$ cat config.mk
export PLATFORM = ihp-sg13g2
export DESIGN_NAME = store_buffer
export DESIGN_NICKNAME = d
export VERILOG_FILES = /design/src/rtl/store_buffer_pkg.sv /design/src/rtl/store_buffer_match.sv /design/src/rtl/store_buffer.sv
export SDC_FILE = /design/constraint.sdc
export NUM_CORES = 1
export LEC_CHECK = 0
export ABC_AREA = 0
export BUFFER_PORTS_ARGS = -buffer_cell sg13g2_buf_4
export CAP_MARGIN = 40
export CORE_MARGIN = 35
export CORE_UTILIZATION = 58
export DETAILED_ROUTE_END_ITERATION = 6
export GPL_ROUTABILITY_DRIVEN = 0
export GPL_TIMING_DRIVEN = 0
export HOLD_SLACK_MARGIN = 0.02
export PLACE_DENSITY = 0.82
export REMOVE_ABC_BUFFERS = 1
export SETUP_SLACK_MARGIN = 0.05
export SLEW_MARGIN = 20
export SYNTH_ARGS = -nofsm -noshare
export SYNTH_HDL_FRONTEND = slang
export SYNTH_SLANG_ARGS = --single-unit
$ cat constraint.sdc
create_clock -name clk -period 1.5 [get_ports clk]
set_input_delay 0.375 -clock clk [delete_from_list [all_inputs] [get_ports clk]]
set_output_delay 0.375 -clock clk [all_outputs]
set_load 0.005 [all_outputs]
$ cat src/rtl/store_buffer_pkg.sv
// store_buffer_pkg
//   Types and constants shared by the store buffer, the store-data formatter
//   and the load extractor.
//   - BYTE_LANES / WORD_LSB : lane count and byte-offset width of a data word
//   - lane_mask_t           : per-lane byte enable
//   - sb_payload_t          : lane-aligned data plus mask of one entry.
//                             The entry also carries a valid bit and a word
//                             address; those are kept beside the payload in
//                             the buffer because the address width follows AW.
//   - byte_merge()          : lane-wise replace used when stores coalesce
package store_buffer_pkg;

  localparam int BYTE_LANES = 4;
  localparam int WORD_LSB   = 2;
  localparam int DATA_W     = 8 * BYTE_LANES;

  typedef logic [BYTE_LANES-1:0] lane_mask_t;

  localparam lane_mask_t MASK_NONE = 4'b0000;
  localparam lane_mask_t MASK_HALF_LO = 4'b0011;
  localparam lane_mask_t MASK_HALF_HI = 4'b1100;
  localparam lane_mask_t MASK_WORD = 4'b1111;

  typedef struct packed {
    logic [DATA_W-1:0] data;
    lane_mask_t        mask;
  } sb_payload_t;

  // Replace only the lanes selected by m; other lanes keep old_d.
  function automatic logic [DATA_W-1:0] byte_merge(input logic [DATA_W-1:0] old_d,
                                                  input logic [DATA_W-1:0] new_d,
                                                  input lane_mask_t        m);
    logic [DATA_W-1:0] r;
    r = old_d;
    for (int i = 0; i < BYTE_LANES; i++) begin
      if (m[i]) r[8*i +: 8] = new_d[8*i +: 8];
    end
    return r;
  endfunction

endpackage

$ cat src/rtl/store_buffer_match.sv
// store_buffer_match
//   Compares one buffered store against a load lookup: hit when the entry is
//   valid, the word addresses are equal and the byte masks overlap.
//   Ports: entry_valid/entry_waddr/entry_mask (buffered store),
//          ld_waddr/ld_mask (load), hit (overlap).
module store_buffer_match
  import store_buffer_pkg::*;
#(
  parameter int WAW = 30
) (
  input  logic           entry_valid,
  input  logic [WAW-1:0] entry_waddr,
  input  lane_mask_t     entry_mask,
  input  logic [WAW-1:0] ld_waddr,
  input  lane_mask_t     ld_mask,
  output logic           hit
);

  assign hit = entry_valid && (entry_waddr == ld_waddr) && ((entry_mask & ld_mask) != MASK_NONE);

endmodule

$ cat src/rtl/store_buffer.sv
// store_buffer
//   Posted-write queue between the store formatter and the data-memory write
//   port. Stores drain in order over a valid/ready handshake; a combinational
//   lookup flags loads overlapping any buffered store.
//   Ports:
//     clk, rst_n                          clock, async active-low reset
//     enq_valid/enq_ready/addr/data/mask  store input from MEM stage
//     mem_wr_valid/ready/addr/data/mask   head entry to memory
//     ld_valid/ld_addr/ld_mask/ld_hazard  load overlap lookup
//     empty, count                        occupancy
//   Build option: STORE_BUF_COALESCE_EN merges a store into the tail entry
//   when it targets the same word and at least two entries are held.
module store_buffer
  import store_buffer_pkg::*;
#(
  parameter int DEPTH = 4,
  parameter int AW    = 32
) (
  input  logic                     clk,
  input  logic                     rst_n,
  input  logic                     enq_valid,
  output logic                     enq_ready,
  input  logic [AW-1:0]            enq_addr,
  input  logic [31:0]              enq_data,
  input  logic [3:0]               enq_mask,
  output logic                     mem_wr_valid,
  input  logic                     mem_wr_ready,
  output logic [AW-1:0]            mem_wr_addr,
  output logic [31:0]              mem_wr_data,
  output logic [3:0]               mem_wr_mask,
  input  logic                     ld_valid,
  input  logic [AW-1:0]            ld_addr,
  input  logic [3:0]               ld_mask,
  output logic                     ld_hazard,
  output logic                     empty,
  output logic [$clog2(DEPTH):0]   count
);

  localparam int PW  = $clog2(DEPTH);
  localparam int CW  = PW + 1;
  localparam int WAW = AW - WORD_LSB;

  logic [PW-1:0]  head_q, head_d;
  logic [PW-1:0]  tail_q, tail_d;
  logic [CW-1:0]  count_q, count_d;
  logic [DEPTH-1:0] valid_q, valid_d;
  logic [WAW-1:0] waddr_q [DEPTH];
  logic [WAW-1:0] waddr_d [DEPTH];
  sb_payload_t    pay_q [DEPTH];
  sb_payload_t    pay_d [DEPTH];

  logic [WAW-1:0] enq_waddr;
  logic [WAW-1:0] ld_waddr;
  logic [PW-1:0]  tail_last;
  logic           full;
  logic           merge_hit;
  logic           enq_fire;
  logic           do_push;
  logic           do_merge;
  logic           pop;
  logic [DEPTH-1:0] hit_vec;
  logic           unused_low_bits;

  assign enq_waddr = enq_addr[AW-1:WORD_LSB];
  assign ld_waddr  = ld_addr[AW-1:WORD_LSB];
  assign unused_low_bits = ^{enq_addr[WORD_LSB-1:0], ld_addr[WORD_LSB-1:0]};

  assign tail_last = tail_q - PW'(1);
  assign full      = (count_q == CW'(DEPTH));

`ifdef STORE_BUF_COALESCE_EN
  // count>=2 keeps the tail distinct from the head, so a merge never
  // touches an entry that memory may be accepting this cycle.
  assign merge_hit = (enq_mask != MASK_NONE) && (count_q >= CW'(2)) &&
                     (waddr_q[tail_last] == enq_waddr);
  assign enq_ready = !full || merge_hit;
`else
  assign merge_hit = 1'b0;
  assign enq_ready = !full;
`endif

  assign enq_fire = enq_valid && enq_ready;
  assign do_merge = enq_fire && merge_hit;
  assign do_push  = enq_fire && !merge_hit && (enq_mask != MASK_NONE);

  // Outputs are zeroed while nothing is presented so stale entries never leak.
  assign mem_wr_valid = valid_q[head_q];
  assign mem_wr_addr  = mem_wr_valid ? {waddr_q[head_q], {WORD_LSB{1'b0}}} : '0;
  assign mem_wr_data  = mem_wr_valid ? pay_q[head_q].data : '0;
  assign mem_wr_mask  = mem_wr_valid ? pay_q[head_q].mask : '0;
  assign pop          = mem_wr_valid && mem_wr_ready;

  assign empty = (count_q == '0);
  assign count = count_q;

  always_comb begin
    head_d  = head_q;
    tail_d  = tail_q;
    valid_d = valid_q;
    waddr_d = waddr_q;
    pay_d   = pay_q;
    count_d = count_q;

    if (pop) begin
      valid_d[head_q] = 1'b0;
      head_d          = head_q + PW'(1);
    end

    if (do_push) begin
      valid_d[tail_q]     = 1'b1;
      waddr_d[tail_q]     = enq_waddr;
      pay_d[tail_q].data  = enq_data;
      pay_d[tail_q].mask  = enq_mask;
      tail_d              = tail_q + PW'(1);
    end

    if (do_merge) begin
      pay_d[tail_last].data = byte_merge(pay_q[tail_last].data, enq_data, enq_mask);
      pay_d[tail_last].mask = pay_q[tail_last].mask | enq_mask;
    end

    case ({do_push, pop})
      2'b10:   count_d = count_q + CW'(1);
      2'b01:   count_d = count_q - CW'(1);
      default: count_d = count_q;
    endcase
  end

  always_ff @(posedge clk or negedge rst_n) begin
    if (!rst_n) begin
      head_q  <= '0;
      tail_q  <= '0;
      count_q <= '0;
      valid_q <= '0;
    end else begin
      head_q  <= head_d;
      tail_q  <= tail_d;
      count_q <= count_d;
      valid_q <= valid_d;
    end
  end

  // Entry contents are qualified by valid_q and need no reset.
  always_ff @(posedge clk) begin
    waddr_q <= waddr_d;
    pay_q   <= pay_d;
  end

  for (genvar g = 0; g < DEPTH; g++) begin : g_match
    store_buffer_match #(.WAW(WAW)) u_match (
      .entry_valid (valid_q[g]),
      .entry_waddr (waddr_q[g]),
      .entry_mask  (pay_q[g].mask),
      .ld_waddr    (ld_waddr),
      .ld_mask     (ld_mask),
      .hit         (hit_vec[g])
    );
  end

  assign ld_hazard = ld_valid && (|hit_vec);

endmodule

Word-level counts from Yosys, hierarchy flattened
Cells that the tools add are included.

$add $sub $neg: 4. Order comparisons: 7. Equal/unequal tests: 7. Mux-type cells: 27. Bitwise gates (word level): 9. Reduce and logical (&&, ||, !) cells: 24.

Operators with widths (count): 144-bit bitwise mux (2); 36-bit demux with 2-bit select (2); 120-bit bitwise mux (1); 30-bit == test (4); 36-bit two-way mux (3); 30-bit two-way mux (3); 36-bit binary-select mux with 2-bit select (1); 32-bit two-way mux (2); 30-bit binary-select mux with 2-bit select (1); 30-bit demux with 2-bit select (1); 4-bit AND (5); 4-bit nonzero test (5); 4-bit two-way mux (4); 1-bit logical AND (15); 3-bit >= comparator (second input constant) (2); 2-bit by 3-bit less-than comparator with 1-bit output (second input constant) (2); 2-bit NOT with 3-bit output (2); 3-bit one-hot mux with 2 select lines (1); 2-bit by 1-bit adder with 2-bit output (second input constant) (2); 1-bit demux with 2-bit select (2); 2-bit by 1-bit >= comparator with 1-bit output (second input constant) (2); 4-bit NOT (1); 4-bit bitwise OR (1); 4-bit OR reduction (1); other kinds (11) (13).

Bits in registers: 275. Input bits: 109. Output and inout port bits: 75. Logic and storage cells: 94.

Longest topological paths before layout
Depth in word-level cells: 9. Gate-level depth with buffers: 10. Depth with buffers taken out: 6.

By module
From an unflattened synthesis, not the netlist that was laid out.

Cell total of the unflattened synthesis: 964. Area total of the unflattened synthesis: 25510.1 um^2.

By module, submodules not included: store_buffer (times used 1, cells an instance 788, area each 22970.3 um^2, sequential area each 13471.9 um^2); store_buffer_match (times used 4, cells an instance 44, area each 635.0 um^2, sequential area each 0.0 um^2).

Worst setup path before layout
OpenSTA, ideal clock, no wires.

Path kind: input -> output. From: input ld_addr[22]. To: output ld_hazard. Data arrival time: 0.994 ns. Required time: 1.125 ns. Path slack: 0.131 ns. Cell stages on the path: 6. Path buffers: 0. Cell sequence: xnor2_1 nand4_1 nor4_1 nand4_1 nand4_1 and2_1.

Longest elaborated chain between the ends: 5. Elaborated cells on any way between the ends: 14. Classes of those cells: eq/ne: 4; reduce/logical: 10.

RTL lines: start, declared (RTL line store_buffer.sv:32) `input logic [AW-1:0] ld_addr,`; 30-bit == test (RTL line store_buffer_match.sv:19) `assign hit = entry_valid && (entry_waddr == ld_waddr) && ((entry_mask & ld_mask) != MASK_NONE);`; 1-bit logical AND (2 in series) (RTL line store_buffer_match.sv:19); 4-bit OR reduction * (RTL line store_buffer.sv:160) `assign ld_hazard = ld_valid && (|hit_vec);`; 1-bit logical AND * (RTL line store_buffer.sv:160); end, declared (RTL line store_buffer.sv:34) `output logic ld_hazard,`.

Every way passes the cells marked *; elsewhere a longest branch is shown, timed or not.

Final worst setup path
From: register waddr_q[33] in the netlist's numbering. To: output ld_hazard.

Longest elaborated chain between the ends: 5.

RTL lines: start, declared (RTL line store_buffer.sv:47) `logic [WAW-1:0] waddr_q [DEPTH];`; start signal, assigned (RTL line store_buffer.sv:145) `waddr_q <= waddr_d;`; 30-bit == test (RTL line store_buffer_match.sv:19); 1-bit logical AND (2 in series) (RTL line store_buffer_match.sv:19); 4-bit OR reduction (RTL line store_buffer.sv:160); 1-bit logical AND (RTL line store_buffer.sv:160).

Every way passes these cells.

==> summary.md <==
| Metric | Value |
|---|---|
| Status | `finished with violations` |
| Failing checks | `negative setup slack` |
| H-tree lvl count | `3` |
| P_int | `30100 µW` |
| Post-DP HPWL | `42200 µm` |
| Total Routed Length | `57400 µm` |
| Ports | `184` |
| Syn Area/Cell | `26.7 µm²` |
| Metal3 usage | `14.7%` |
| Top_reg_cell synth | `dfrbpq_1` |
| Post-synth cell types | `30` |
| Leakage power | `0.923 µW` |
| First-pass DRT Iterations | `4` |
| CP arrival | `1.53 ns` |
| Max Transition Viols Final | `0` |
| Maximum VDD drop | `14.3 mV` |
| Vias in the first global route | `9654` |
| Fin cells | `1494` |
| Deepest clock path buffer count | `3` |
| Worst-path maximum fanout | `3` |
| Port buffer count | `177` |
| RSZ-0062 raised after global routing | `true` |
| Share of the synthesized area in the top cell type | `53.1%` |
| Final setup vio count | `70` |
| Clock slew seen by the registers of the worst setup and hold paths | `0.03 ns` |
| Psw | `9560 µW` |
| GRT Max-Usage Layer | `Metal2` |
| Largest net degree at the start of global routing | `9` |
| Final setup margin | `-0.406 ns` |
| Num rows | `54` |
| Register-to-Register Setup Slack | `-0.12 ns` |
| Die area | `77900 µm²` |
| Worst-Skew Late Latency | `0.31 ns` |
| Power share of the combinational group | `40.5%` |
| Worst Reg2Reg Path Length in Cells | `13` |
| Actual slew at the worst max-slew pin | `0.291 ns` |
| CTS tree | `built` |
| Die X | `279 µm` |
| Minimum clock period | `1.91 ns` |
| Net Sw Frac | `24.1%` |
| Core Box Area | `42600 µm²` |
| Crit path capture type | `primary output` |
| Critical path type | `reg -> out` |
| Final Hold Vio Count | `0` |
| # hold bufs at CTS | `0` |
| Max-fanout violation count | `0` |
| Starting Density | `59.5%` |
| Setup TNS | `-21.84 ns` |
| Vias post-DR | `8977` |
| # clock sinks | `275` |
| Synthesized instance count | `950` |
| Setup crit start kind | `register` |
| Antenna-violating nets left | `0` |
| # nets final | `1599` |
| Register area share after synthesis | `53.1%` |
| Global Route Usage Sum | `9.28%` |
| Ant diodes | `0` |
| Metal4 Track Usage GR | `0.242%` |
| Area after DPL | `29200 µm²` |
| Max-slew headroom | `88.4%` |
| Top cell type by total area after synthesis | `dfrbpq_1` |
| Power per cell area | `1190 nW/µm²` |
| Metal2 global-route usage | `23.1%` |
| Layout fillers | `1475` |
| Placed insts | `1409` |
| Global-route wire length before repair | `80500 µm` |
| Design Area, Final | `33400 µm²` |
| Antenna violations before repair | `0` |
| # DRC | `0` |
| Synth Cell Area | `25400 µm²` |
| Routed length per instance | `38.4 µm` |
| Clock share of power | `16.7%` |
| Ratio of cells with drive above 1 in the final layout | `24.6%` |
| Yosys Warn Count | `1` |
| Worst min path class | `in -> async` |
| Clock Skews | `0.0107 ns` |
| WP data required | `1.12 ns` |
| Tapcells | `0` |
| Drt initial violations | `480` |
| Area growth, synth to finish | `31.6%` |
| Seq pwr share | `42.7%` |
| Max Clk Rate | `0.525 GHz` |
| DR vias/cell | `6.01` |
| Root Buffer | `buf_8` |
| Max-cap viol count | `0` |
| Flops & latches, synth | `275` |
| Synth top area cells | `dfrbpq_1 53%, mux2_1 18%, mux4_1 10%` |
| Vert. Die Dim | `279 µm` |
| Global route overflow | `0` |
| Worst reg2reg path endpoint | `count[1]` |
| Final core utilization | `78.3%` |
| CTS Buf Count | `44` |
| Final Cycle Share | `127%` |
| Worst r2r src | `head_q[1]` |
==> power groups by stage <==
| stage | sequential (µW) | combinational (µW) | clock, µW |
|---|---|---|---|
| detailed placement | 16900 | 12500 | 0 |
| global placement | 17200 | 10900 | 0 |
| finish | 16900 | 16100 | 6640 |
| global route | 17200 | 17000 | 6910 |
| CTS | 16900 | 15300 | 6650 |
| floorplan | 16700 | 8350 | 0 |
==> cells in the mapped netlist (3+ instances only) <==
cell	number
a21oi_1	4
a22oi_1	9
and2_1	68
buf_1	13
buf_16	12
buf_2	12
buf_4	11
buf_8	11
dfrbpq_1	275
inv_1	3
mux2_1	257
mux2_2	8
mux4_1	67
nand2_1	5
nand2_2	3
nand4_1	33
nor2_1	5
nor2_2	3
nor3_1	5
nor4_1	4
o21ai_1	4
xnor2_1	114
xor2_1	14
==> worst max-delay path by stage <==
stage | end | cells after the start | start | slack, ns
floorplan | count[1] | 5 | head_q[1] | -1.93
global placement | mem_wr_addr[31] | 3 | head_q[1] | -3.66
detailed placement | mem_wr_addr[30] | 9 | head_q[1] | -1.27
CTS | ld_hazard | 7 | waddr_q[96] | -0.39
global route | ld_hazard | 7 | waddr_q[93] | -0.53
finish | ld_hazard | 7 | waddr_q[33] | -0.41
==> cell families after synthesis <==
family	synth area share (%)
XOR/XNOR	7.33
multiplexers	29.1
buffers and inverters	4.66
flip-flops	53.1
AO/OA/AOI/OAI	0.671
other	0.0572
AND/OR/NAND/NOR	5.07
==> layout make-up <==
class	count	area, µm²	area share [%]
multi-input combinational	611	10800	32.3
tie	266	1930	5.78
sequential	275	13500	40.4
inverter	3	16.3	0.0489
timing repair buffer	289	5100	15.3
clock buffer	50	2070	6.21
==> layout by cell type, fill, tap and decap left out, types with 5 or more instances in the layout <==
master and n:
dfrbpq_2 11, buf_2 20, nor3_1 5, buf_16 62, xor2_1 14, tiehi 264
and2_1 54, mux4_1 67, buf_1 20, dfrbpq_1 264, a22oi_1 9, buf_4 172
buf_8 65, xnor2_1 114, mux2_1 257, and2_2 14, nor2_1 5, nand4_1 33
mux2_2 8
==> metrics by stage <==
stage          total power (µW)  hold slack (ns)  setup slack [ns]
4_1_cts                   38800            0.237            -0.388
3_5_place_dp              29400            0.304             -1.27
5_1_grt                   41100            0.227            -0.526
6_report                  39700            0.259            -0.406
3_3_place_gp              28100            0.296             -3.66
2_1_floorplan             25100            0.281             -1.93
==> what timing repair did <==
action / in CTS / in global routing
setup endpoints to repair: 331 / 184
cloned: 0 / 0
resized for setup: 213 / 61
pin swaps: 21 / 10
setup buffers: 28 / 18
==> flip-flops by register name (all words and copies together) (netlist names) <==
register  count
pay_q       144
waddr_q     120
valid_q       4
count         3
head_q        2
tail_q        2
==> metal layers <==
| metal | wire, µm | part of all wire (%) |
|---|---|---|
| Metal2 | 30900 | 54 |
| Metal3 | 25200 | 44 |
| Metal4 | 1340 | 2.3 |
| Metal5 | 44 | 0.077 |
==> critical path, stage by stage, from the launching register on <==
cell      delay, ns
dfrbpq_1       0.21
xnor2_1        0.17
nand4_1        0.23
nor4_2         0.19
nand4_1        0.13
nand4_1        0.10
and2_1         0.10
buf_4          0.09
Note: power is estimated with default switching activity, not from simulation.
